==> src/rtl/alu_issue_stage.sv <==
// Operand/issue stage for the 32-bit ALU: register file, single-instruction
// IDLE->EXEC->WB sequencing, result hand-off and write-back.
module alu_issue_stage #(
  parameter int AW = 3
) (
  input  logic          clk,
  input  logic          rst_n,
  input  logic          in_valid,
  output logic          in_ready,
  input  logic [3:0]    in_op,
  input  logic [AW-1:0] in_rd,
  input  logic [AW-1:0] in_rs1,
  input  logic [AW-1:0] in_rs2,
  input  logic [31:0]   in_imm,
  input  logic          in_use_imm,
  output logic [31:0]   alu_a,
  output logic [31:0]   alu_b,
  output logic [3:0]    alu_cnt,
  input  logic [31:0]   alu_result,
  output logic          out_valid,
  input  logic          out_ready,
  output logic [AW-1:0] out_rd,
  output logic [31:0]   out_data,
  input  logic [AW-1:0] dbg_addr,
  output logic [31:0]   dbg_data
);

  localparam int NREGS = 2**AW;

  typedef enum logic [1:0] {
    IDLE = 2'd0,
    EXEC = 2'd1,
    WB   = 2'd2
  } state_t;

  state_t        state;
  logic [31:0]   regs [NREGS];
  logic [AW-1:0] rd_q;

  // in_ready/out_valid are flops that move in lockstep with the state.
  always_ff @(posedge clk or negedge rst_n) begin
    if (!rst_n) begin
      state     <= IDLE;
      in_ready  <= 1'b1;
      out_valid <= 1'b0;
      alu_a     <= '0;
      alu_b     <= '0;
      alu_cnt   <= '0;
      rd_q      <= '0;
      out_rd    <= '0;
      out_data  <= '0;
      regs      <= '{default: '0};
    end else begin
      case (state)
        IDLE: begin
          if (in_valid) begin
            alu_a     <= regs[in_rs1];
            alu_b     <= in_use_imm ? in_imm : regs[in_rs2];
            alu_cnt   <= in_op;
            rd_q      <= in_rd;
            state     <= EXEC;
            in_ready  <= 1'b0;
          end
        end
        EXEC: begin
          out_data  <= alu_result;
          out_rd    <= rd_q;
          state     <= WB;
          out_valid <= 1'b1;
        end
        WB: begin
          if (out_ready) begin
            // r0 stays hardwired to zero; the result was still presented.
            if (out_rd != '0) regs[out_rd] <= out_data;
            state     <= IDLE;
            out_valid <= 1'b0;
            in_ready  <= 1'b1;
          end
        end
        default: begin
          state     <= IDLE;
          out_valid <= 1'b0;
          in_ready  <= 1'b1;
        end
      endcase
    end
  end

  assign dbg_data = regs[dbg_addr];

endmodule

==> config.mk <==
export PLATFORM = ihp-sg13g2
export DESIGN_NAME = alu_issue_stage
export DESIGN_NICKNAME = d
export VERILOG_FILES = /design/src/rtl/alu_issue_stage.sv
export SDC_FILE = /design/constraint.sdc
export NUM_CORES = 1
export LEC_CHECK = 0
export BUFFER_PORTS_ARGS = -buffer_cell sg13g2_buf_4
export CAP_MARGIN = 20
export CORE_UTILIZATION = 57
export CTS_CLUSTER_DIAMETER = 100
export DETAILED_ROUTE_END_ITERATION = 16
export PLACE_DENSITY = 0.84
export SYNTH_ARGS = -nofsm -noshare
export SYNTH_HDL_FRONTEND = slang
export SYNTH_SLANG_ARGS = --single-unit
==> constraint.sdc <==
create_clock -name clk -period 1.85 [get_ports clk]
set_clock_uncertainty 0.1 [all_clocks]
set_input_delay 0.37 -clock clk [delete_from_list [all_inputs] [get_ports clk]]
set_output_delay 0.37 -clock clk [all_outputs]
set_load 0.02 [all_outputs]
### Word level (Yosys, flattened, before mapping)

Index checks and enable logic that the tools add are counted.

* reduce and logical (&&, ||, !) cells: 8
* equality and inequality tests: 4
* order comparisons: 5
* bitwise gates (word level): 6
* multiplexer cells: 21

Operators with widths (count)
* 32-bit binary-select mux with 3-bit select: 3
* 256-bit bitwise mux: 1
* 32-bit 2-to-1 mux: 8
* 32-bit demux with 3-bit select: 1
* 4-bit >= comparator (second input constant): 4
* 3-bit inverter with 4-bit output: 4
* 1-bit case mux with 3 select lines: 2
* 2-bit case mux with 3 select lines: 1
* 2-bit AND reduction: 3
* 3-bit AND reduction: 2
* 4-bit by 1-bit < comparator with 1-bit output (second input constant): 1
* 2-bit 2-to-1 mux: 2
* 2-bit inequality test (second input constant): 2
* 1-bit 2-to-1 mux: 3
* 3-bit nonzero test: 1
* 2-bit by 1-bit equality test with 1-bit output (second input constant): 1
* 2-bit equality test (second input constant): 1
* 2-bit zero test: 1
* 1-bit inverter: 2
* 1-bit logical AND: 1

* bits of input ports: 85
* register bits after elaboration: 366
* output and inout port bits: 137

### Depth between registers and ports, before layout

Gate-level depths: netlist of the first run.

* depth in word-level cells: 6
* depth in mapped cells: 9

### Least setup slack after synthesis of the first run

No wires, ideal clock.

* kind: input -> output
* start point: in dbg_addr[2]
* end point: out dbg_data[0]
* cell stages on the path: 5
* path slack: 0.283 ns
* data required time: 1.380 ns
* arrival: 1.097 ns
* cells stage by stage: buf_8 buf_2 mux4_1 nand2_1 o21ai_1

* word-level cells in the longest chain between the ends: 4

Ends and longest elaborated chain
* start: declaration: RTL line 24 `input logic [AW-1:0] dbg_addr,`
* 3-bit inverter with 4-bit output (implied by the code): RTL line 89 `assign dbg_data = regs[dbg_addr];`
* 32-bit binary-select mux with 3-bit select: RTL line 89
* 32-bit 2-to-1 mux (implied by the code) (2 in series): RTL line 89
* end: declaration: RTL line 25 `output logic [31:0] dbg_data`

Every way passes these cells. The select of a mux whose other input is x is not followed.

### Worst setup path after layout of the first run

* start point: in dbg_addr[0]
* end point: out dbg_data[25]

Same word-level chain as after synthesis.

==> impl_metrics.py, run 1 <==
metrics = {
    "outcome": {
        "status": "completed",
    },
    "critical_path": {
        "critical_path.max_stage_delay_ps": 170,
        "path_cells": "buf_4 -> buf_4 -> buf_2 -> mux2_1 -> a22oi_1 -> o21ai_1 -> buf_4",
        "criticalPathCategory": "input port to primary output",
        "cp_max_fo": 8,
        "arrival_ps": 1330,
        "crit_path_start_kind": "input port",
        "cp_data_required_time_ps": 1380,
        "critPathSlowestCell": "o21ai_1",
        "worst_setup_path_end_kind": "primary output",
        "crit_top_cell": "buf_4",
    },
    "placed_design": {
        "dpl-instance-area_sq_mm": 0.0380,
        "dp_slack_ps": -20.5,
        "globalplace.congestion": 0.522,
        "place.port_buffers": 221,
        "dp_hpwl_um": 61100,
        "dp_cells": 1954,
    },
    "detailed_routing": {
        "ant_nets": 0,
        "wl_per_cell_um": 40.5,
        "drtPass1Iterations": 5,
        "wl_um": 81600,
        "via_per_inst": 7.45,
        "drc_errors": 0,
        "num_vias": 15011,
        "drt-initial-drc-count": 1176,
    },
    "synthesis": {
        "ys_seq_elements": 334,
        "syn_nets": 1678,
        "post-synth-top-area-cell": "dfrbpq_1",
        "synth.distinct_cells": 32,
        "yosys-top-cells-area": "dfrbpq_1 (48%), mux2_1 (25%), mux4_1 (4.2%)",
        "synth-seq-area-share_pct": 47.9,
        "synth_cells": 1593,
        "syn_area_per_cell_sq_um": 21.4,
        "yosysWarnings": 1,
        "synth.cell_area_sq_mm": 0.0341,
        "synth.top_cell.area_share_pct": 47.9,
    },
    "timing": {
        "rsz0062_at_grt": "false",
        "drv_fanout": 0,
        "drv_slew": 0,
        "setup_viol": 0,
        "postLayoutSetupSlackWorst_ps": 45.7,
        "hold_viol": 0,
        "finalCriticalPeriod_ps": 1800,
        "slew_headroom_pct": 77.1,
        "fmax_mhz": 554,
        "tightest_slew_ps": 575,
        "fin_crit_sh_pct": 97.5,
    },
    "grt": {
        "grt_pass1_wl_um": 119000,
        "grt_start_max_net_pins": 9,
        "overflow": 0,
        "grt_pass1_vias": 14857,
        "grt_usage_pct": 13.3,
        "antenna_found_initial": 0,
    },
    "pwr": {
        "seqPwrFrac_pct": 52.2,
        "power_switching_share_pct": 25.4,
        "vdd_ir_drop_max_uv": 14800,
        "power_density_mw_per_mm2": 750,
        "p_int_mw": 22.6,
        "p_leak_nw": 1530,
        "totalPowerFinal_mw": 30.3,
        "switching_power_mw": 7.71,
        "pwr-share-comb_pct": 27.2,
        "clkPwrFrac_pct": 20.7,
    },
    "floorplan": {
        "rows": 64,
        "coreArea_sq_mm": 0.0591,
        "tapCellCount": 0,
        "fp.dieH_um": 280,
        "dieArea_sq_mm": 0.0782,
        "die_w_um": 280,
        "pin_count": 222,
        "start_util_pct": 57.7,
    },
    "job": {
        "maxCapViolations": 0,
    },
    "cts": {
        "cts_tree": "built",
        "cts_max_level": 3,
        "path_clk_slew_ps": 30,
        "cts_sinks": 334,
        "clk_latency_ps": 330,
        "cts_buffer_depth": 3,
        "cts_root_buffer": "buf_8",
        "cts_buffers": 51,
        "cts_hold_buf": 0,
    },
    "finish": {
        "final_nets": 2094,
        "n_antenna_cell": 0,
        "instances_no_fill": 2014,
        "area_growth_pct": 18.4,
        "drive_gt1_share_pct": 20.0,
        "final_util_pct": 68.4,
        "final_area_sq_mm": 0.0404,
    },
    "worst_hold_path": {
        "hp-class": "input port to flip-flop",
    },
}
## placed cells by master, fill, tap and decap left out, drive strengths merged, types with 13 or more instances in the layout
master,instances
nand4,31
nand2b,35
nor2b,13
nand2,131
a22oi,94
nor3,17
nand3,69
mux2,478
buf,602
dfrbpq,334
a221oi,18
or2,15
o21ai,49
a21oi,30
nor2,28
mux4,38
## layer usage
layer | routed length [um] | share of wire [%] | GRT usage [%] | up-vias
Metal4 | 6840 | 8.4 | 1.14 | 15
Metal1 | - | - | - | 6979
Metal3 | 35000 | 43 | 20.4 | 909
Metal5 | 115 | 0.14 | 0 | -
Metal2 | 39700 | 49 | 33.0 | 7108
## power groups by stage
stage          Clock (mW)  Sequential [mW]  Combinational, mW
6_report             6.26             15.8               8.24
3_5_place_dp            0             15.8               8.15
2_1_floorplan           0             15.6               5.04
4_1_cts              6.25             15.7               8.23
5_1_grt              6.50             16.1               8.79
3_3_place_gp            0             15.7               7.95
## cells in the mapped netlist (all sizes together)
cell type	instances
nand2b	35
or2	15
nand4	31
buf	182
a22oi	94
nand3b	1
dfrbpq	334
inv	8
mux4	38
nor2	28
nor2b	13
mux2	478
nand3	69
and2	1
a21oi	30
a21o	3
nor3	17
or4	11
o21ai	49
a221oi	18
nor4	1
nand2	131
or3	6
## cell type report
type / instances / area (sq um)
Timing Repair Buffer: 545 / 6300
Sequential cell: 334 / 16400
Clock buffer: 57 / 2390
Fill cell: 2474 / 18700
Clock inverter: 1 / 7.26
Multi-Input combinational cell: 1069 / 15300
Inverter: 8 / 49.0
## timing repair
action	CTS	global route
setup endpoints to repair	4	19
resized for setup	2	7
pin swaps	0	2
setup buffers	0	2
## flip-flops by register name, summed over array words and instances, names as in the netlist
name,cells
in_ready,1
alu_cnt,4
state,2
out_data,32
regs,224
alu_a,32
out_rd,3
out_valid,1
rd_q,3
alu_b,32
## metrics by stage
stage / hold slack [ps] / setup TNS (ps)
finish: 134 / 0
global route: 91.3 / 0
CTS: 102 / 0
detailed placement: 190 / -33.0
global placement: 189 / 0
floorplan: 191 / 0
## worst paths after layout
kind                               startpoint            to  slack [ps]  cells past startpoint
max in group asynchronous               rst_n      regs[41]         880                      4
worst max register to register       state[1]     regs[196]         150                      5
worst max-delay path              dbg_addr[0]  dbg_data[25]          50                      7
worst min-delay path            alu_result[7]   out_data[7]         130                      2
min in group asynchronous               rst_n     regs[196]         280                      2
worst min register to register      alu_b[17]     alu_b[17]         200                      2
## kinds of logic (layout without fill, tap and decap cells)
kind of cell / count (synthesis) / in the layout / share of synthesized area [%]
flops: 334 / 334 / 47.9
buf+inv: 190 / 611 / 7.21
simple gates: 359 / 359 / 9.23
mux: 516 / 516 / 29.7
compound gates: 194 / 194 / 5.97
## worst max-delay path: cells and delay by family
kind	cells	cell delay, ps
buffers and inverters	4	590
muxes	1	130
AOI/OAI and AO/OA	2	240
Note: power is estimated with default switching activity, not from simulation.
==> run 2, diff against run 1 <==
--- a/config.mk
+++ b/config.mk
@@ -5,12 +5,13 @@
 export SDC_FILE = /design/constraint.sdc
 export NUM_CORES = 1
 export LEC_CHECK = 0
-export BUFFER_PORTS_ARGS = -buffer_cell sg13g2_buf_4
 export CAP_MARGIN = 20
 export CORE_UTILIZATION = 57
 export CTS_CLUSTER_DIAMETER = 100
 export DETAILED_ROUTE_END_ITERATION = 16
-export PLACE_DENSITY = 0.84
+export DONT_BUFFER_PORTS = 1
+export PLACE_DENSITY = 0.8
+export RECOVER_POWER = 100
 export SYNTH_ARGS = -nofsm -noshare
 export SYNTH_HDL_FRONTEND = slang
 export SYNTH_SLANG_ARGS = --single-unit
==> run 2 against run 1 <==
Cell area is 12% lower. Sequential power up 3%. Critical path depth fell by 1. Total power fell by 6.1%. Utilization shrank 8.2 points. Global-route usage decreased by 1.2 points. Critical path type is now flip-flop to flip-flop.
==> impl_metrics.py, run 2 (same netlist as run 1, synthesis figures left out) <==
metrics = {
    "critical_path": {
        "critPathSlowestCell": "buf_1",
        "crit_top_cell": "buf_1",
        "worst_setup_path_end_kind": "flip-flop",
        "cp_max_fo": 8,
        "crit_path_start_kind": "flip-flop",
        "cp_data_required_time_ps": 1950,
        "arrival_ps": 1820,
        "path_cells": "nor2b_1 -> nand2b_2 -> nor3_1 -> buf_1 -> buf_1 -> mux2_1",
        "critical_path.max_stage_delay_ps": 380,
        "criticalPathCategory": "flip-flop to flip-flop",
        "rrSetupSlack_ps": 130,
    },
    "pwr": {
        "p_int_mw": 21.4,
        "power_switching_share_pct": 24.9,
        "clkPwrFrac_pct": 21.9,
        "vdd_ir_drop_max_uv": 14000,
        "pwr-share-comb_pct": 20.7,
        "totalPowerFinal_mw": 28.5,
        "switching_power_mw": 7.08,
        "p_leak_nw": 1740,
        "power_density_mw_per_mm2": 800,
        "seqPwrFrac_pct": 57.4,
    },
    "cts": {
        "path_clk_slew_ps": 30,
        "cts_buffer_depth": 3,
        "cts_max_level": 3,
        "cts_buffers": 51,
        "cts_resized": 0,
        "cts_hold_buf": 0,
        "cts_tree": "built",
        "cts_root_buffer": "buf_8",
        "clk_latency_ps": 330,
        "cts_sinks": 334,
        "postCtsSetupRepairBufs": 0,
    },
    "timing": {
        "slew_headroom_pct": 83.2,
        "fmax_mhz": 581,
        "rsz0062_at_grt": "false",
        "tightest_slew_ps": 422,
        "drv_slew": 0,
        "finalCriticalPeriod_ps": 1720,
        "fin_crit_sh_pct": 93.0,
        "finalSetupTns_ps": 0,
        "drv_fanout": 0,
        "hold_viol": 0,
        "setup_viol": 0,
    },
    "detailed_routing": {
        "ant_nets": 0,
        "drc_errors": 0,
        "num_vias": 13386,
        "via_per_inst": 8.08,
        "wl_per_cell_um": 44.6,
        "drtPass1Iterations": 5,
        "drt-initial-drc-count": 1108,
        "wl_um": 73900,
    },
    "floorplan": {
        "rows": 64,
        "coreArea_sq_mm": 0.0591,
        "dieArea_sq_mm": 0.0782,
        "fp.dieH_um": 280,
        "die_w_um": 280,
        "tapCellCount": 0,
        "start_util_pct": 57.7,
        "pin_count": 222,
    },
    "finish": {
        "n_antenna_cell": 0,
        "final_common_cell": "mux2_1",
        "largest_register": "regs",
        "instances_no_fill": 1656,
        "drive_gt1_share_pct": 5.01,
        "largest_reg_flops": 224,
        "layout_common_cells": "mux2_1 (478), dfrbpq_1 (334), buf_1 (168), nand2_1 (130), a22oi_1 (94)",
        "final_nets": 1736,
        "area_growth_pct": 4.20,
        "fillers": 2753,
    },
    "placed_design": {
        "place.port_buffers": 0,
        "dp_hpwl_um": 50100,
        "globalplace.congestion": 0.512,
        "dp_cells": 1598,
    },
    "grt": {
        "grt_start_max_net_pins": 335,
        "grt_pass1_wl_um": 109000,
        "antenna_found_initial": 0,
        "grt_usage_pct": 12.1,
        "grt_pass1_vias": 13514,
        "overflow": 0,
    },
    "job": {
        "maxCapViolations": 0,
    },
    "outcome": {
        "status": "completed",
    },
    "worst_hold_path": {
        "hp-class": "input port to flip-flop",
    },
}
==> run 2: cell type report <==
type	count	area [sq um]	area share, %
Clock buffer	57	2390	6.72
Clock inverter	1	7.26	0.0204
Inverter	8	49.0	0.138
Multi-Input combinational cell	1069	15300	43.0
Sequential cell	334	16400	46.0
Timing Repair Buffer	187	1470	4.13
==> run 2: worst max-delay path, delay by kind of cell, from the launching register on <==
family        cells  cell delay, ps
simple gates      3             370
mux               1             230
buf+inv           2             690
flops             1             210
==> run 2: power groups by stage <==
stage / logic (mW) / registers (mW) / clock network [mW]
after detailed placement: 5.94 / 16.4 / 0
after global placement: 5.80 / 16.3 / 0
after global routing: 6.40 / 16.6 / 6.53
after floorplan: 5.04 / 15.6 / 0
final: 5.89 / 16.3 / 6.25
after CTS: 6.00 / 16.3 / 6.27
==> run 2: stage by stage <==
| stage | utilization, % | setup WS, ps | hold WS, ps | cell area [sq um] |
|---|---|---|---|---|
| global placement | 56.6 | 155 | 202 | 33500 |
| global route | 60.2 | 19.4 | 32.4 | 35600 |
| finish | 60.2 | 129 | 73.2 | 35600 |
| detailed placement | 56.6 | 137 | 203 | 33500 |
| floorplan | - | 283 | 191 | 34100 |
| CTS | 60.7 | 137 | 41.9 | 35900 |
==> run 2: path summary, 6_finish.rpt <==
kind                                endpoint           start  cells past startpoint
worst max-delay path               regs[179]        state[1]                      6
worst min-delay path            out_data[23]  alu_result[23]                      1
worst max register to register     regs[179]        state[1]                      6
worst min register to register      in_ready        in_ready                      1
max in group asynchronous           regs[32]           rst_n                      0
min in group asynchronous       out_data[24]           rst_n                      0
==> run 2: metal layers <==
metal   vias to the layer above  track usage (%)  wire, um
Metal5                        -                0         6
Metal4                        8            0.681      4300
Metal3                      600             18.8     32600
Metal2                     6538             30.0     36900
Metal1                     6240                -         -
==> run 3, diff against run 2 <==
--- a/config.mk
+++ b/config.mk
@@ -6,12 +6,13 @@
 export NUM_CORES = 1
 export LEC_CHECK = 0
 export CAP_MARGIN = 20
-export CORE_UTILIZATION = 57
+export CORE_UTILIZATION = 60
 export CTS_CLUSTER_DIAMETER = 100
 export DETAILED_ROUTE_END_ITERATION = 16
 export DONT_BUFFER_PORTS = 1
-export PLACE_DENSITY = 0.8
+export PLACE_DENSITY = 0.83
 export RECOVER_POWER = 100
+export SETUP_SLACK_MARGIN = 0.3
 export SYNTH_ARGS = -nofsm -noshare
 export SYNTH_HDL_FRONTEND = slang
 export SYNTH_SLANG_ARGS = --single-unit
==> run 3 against run 2 <==
Largest cell class unchanged. Via count is 0.90% lower. Flip-flop and latch count stayed put. First-iteration DRC count is 2.5% lower. Utilization is 3.8 points higher.
==> impl_metrics.py, run 3 (same netlist as run 1, synthesis figures left out) <==
metrics = {
    "critical_path": {
        "worst-path-buf-inv": 2,
        "rrSetupSlack_ps": 140,
        "rr_worst_depth": 6,
        "criticalPathCategory": "flip-flop to flip-flop",
        "cp_data_required_time_ps": 1950,
        "critPathSlowestCell": "buf_1",
        "arrival_ps": 1810,
        "path_cells": "nor2b_1 -> nand2_1 -> nor2_1 -> buf_1 -> buf_1 -> mux2_1",
        "cp_max_fo": 8,
        "worst_setup_path_end_kind": "flip-flop",
        "r2r-end": "regs[18]",
        "crit_family": "buffers and inverters",
        "crit_path_start_kind": "flip-flop",
        "r2r_start": "state[1]",
        "critical_path.max_stage_delay_ps": 310,
        "crit_top_cell": "buf_1",
    },
    "floorplan": {
        "coreArea_sq_mm": 0.0558,
        "tapCellCount": 0,
        "dieArea_sq_mm": 0.0748,
        "rows": 62,
        "pin_count": 222,
        "start_util_pct": 61.2,
        "fp.dieH_um": 274,
        "die_w_um": 274,
    },
    "grt": {
        "antenna_found_initial": 0,
        "overflow": 0,
        "grt_pass1_vias": 13286,
        "grt_start_max_net_pins": 335,
        "grt_pass1_wl_um": 108000,
        "grt_usage_pct": 12.6,
    },
    "placed_design": {
        "dp_hpwl_um": 49800,
        "dp_cells": 1581,
        "globalplace.congestion": 0.514,
        "place.port_buffers": 0,
    },
    "pwr": {
        "vdd_ir_drop_max_uv": 15300,
        "p_leak_nw": 1530,
        "switching_power_mw": 7.09,
        "power_switching_share_pct": 24.9,
        "power_density_mw_per_mm2": 799,
        "pwr-share-comb_pct": 20.6,
        "p_int_mw": 21.4,
        "seqPwrFrac_pct": 57.3,
        "clkPwrFrac_pct": 22.1,
    },
    "detailed_routing": {
        "drtPass1Iterations": 5,
        "wl_metal3_um": 33100,
        "wl_per_cell_um": 44.8,
        "via_per_inst": 8.03,
        "wl_metal2_um": 36800,
        "num_vias": 13265,
        "drt-initial-drc-count": 1080,
        "wl_um": 73900,
        "drc_errors": 0,
        "ant_nets": 0,
        "wl_metal4_um": 3940,
    },
    "worst_hold_path": {
        "min_from": "alu_result[7]",
        "hp-class": "input port to flip-flop",
        "hold_end": "out_data[7]",
        "hold_depth": 1,
    },
    "timing": {
        "fin_crit_sh_pct": 92.6,
        "fmax_mhz": 583,
        "tightest_slew_ps": 1090,
        "hold_viol": 0,
        "drv_slew": 0,
        "slew_headroom_pct": 56.4,
        "finalSetupTns_ps": 0,
        "drv_fanout": 0,
        "rsz0062_at_grt": "true",
        "setup_viol": 0,
        "finalCriticalPeriod_ps": 1710,
    },
    "finish": {
        "final_nets": 1731,
        "final_common_cell": "mux2_1",
        "area_growth_pct": 4.53,
        "largest_reg_flops": 224,
        "drive_gt1_share_pct": 5.09,
        "layout_common_cells": "mux2_1 (478), dfrbpq_1 (334), buf_1 (160), nand2_1 (131), a22oi_1 (94)",
        "instances_no_fill": 1651,
        "n_antenna_cell": 0,
        "largest_register": "regs",
    },
    "cts": {
        "cts_buffers": 51,
        "cts_sinks": 334,
        "cts_buffer_depth": 3,
        "cts_root_buffer": "buf_8",
        "cts_tree": "built",
        "path_clk_slew_ps": 30,
        "cts_hold_buf": 0,
        "clk_latency_ps": 320,
        "cts_max_level": 3,
    },
    "job": {
        "maxCapViolations": 0,
    },
    "outcome": {
        "status": "completed",
    },
}
==> run 3: through the flow <==
stage / total power, mW / hold slack [ps] / cell area [sq um] / setup slack, ps / util, %
3_5_place_dp: 22.3 / 212 / 33200 / 52.6 / 59.6
2_1_floorplan: 20.6 / 191 / 34100 / 283 / -
3_3_place_gp: 22.0 / 202 / 33200 / 84.6 / 59.6
5_1_grt: 29.6 / 27.1 / 35700 / 51.4 / 63.9
4_1_cts: 28.6 / 41.0 / 35700 / 151 / 64.1
6_report: 28.5 / 76.4 / 35700 / 136 / 63.9
==> run 3: what timing repair did <==
item | in CTS | in global routing
pin swaps | 28 | 12
gates resized for setup | 14 | 9
endpoints found under the hold margin | 0 | 0
setup buffers | 2 | 10
setup endpoints to repair | 33 | 92
==> run 3: worst max path at each step <==
stage	slack, ps	end	start	depth (start not counted)
floorplan	280	dbg_data[0]	dbg_addr[2]	5
global placement	80	dbg_data[25]	dbg_addr[0]	5
detailed placement	50	dbg_data[9]	dbg_addr[0]	6
CTS	150	dbg_data[29]	dbg_addr[0]	5
global route	50	out_data[18]	state[0]	4
finish	140	regs[18]	state[1]	6
==> run 3: cell type report <==
type | instances | area (sq um)
repair buffers | 182 | 1590
inverters | 8 | 47.2
clock buffers | 57 | 2390
flip-flops and latches | 334 | 16400
multi-input cells | 1069 | 15300
clock inverters | 1 | 7.26
fillers | 2496 | 20100
==> run 3: power groups by stage <==
stage               combinational (mW)  sequential, mW  clock [mW]
CTS                               5.92            16.3        6.29
finish                            5.87            16.3        6.30
floorplan                         5.04            15.6           0
global route                      6.38            16.6        6.55
global placement                  5.71            16.3           0
detailed placement                5.85            16.4           0
==> run 3: layer usage <==
metal / global-route usage, % / part of all wire (%)
Metal4: 0.477 / 5.3
Metal3: 20.3 / 45
Metal5: 0 / 0.069
Metal2: 30.6 / 50
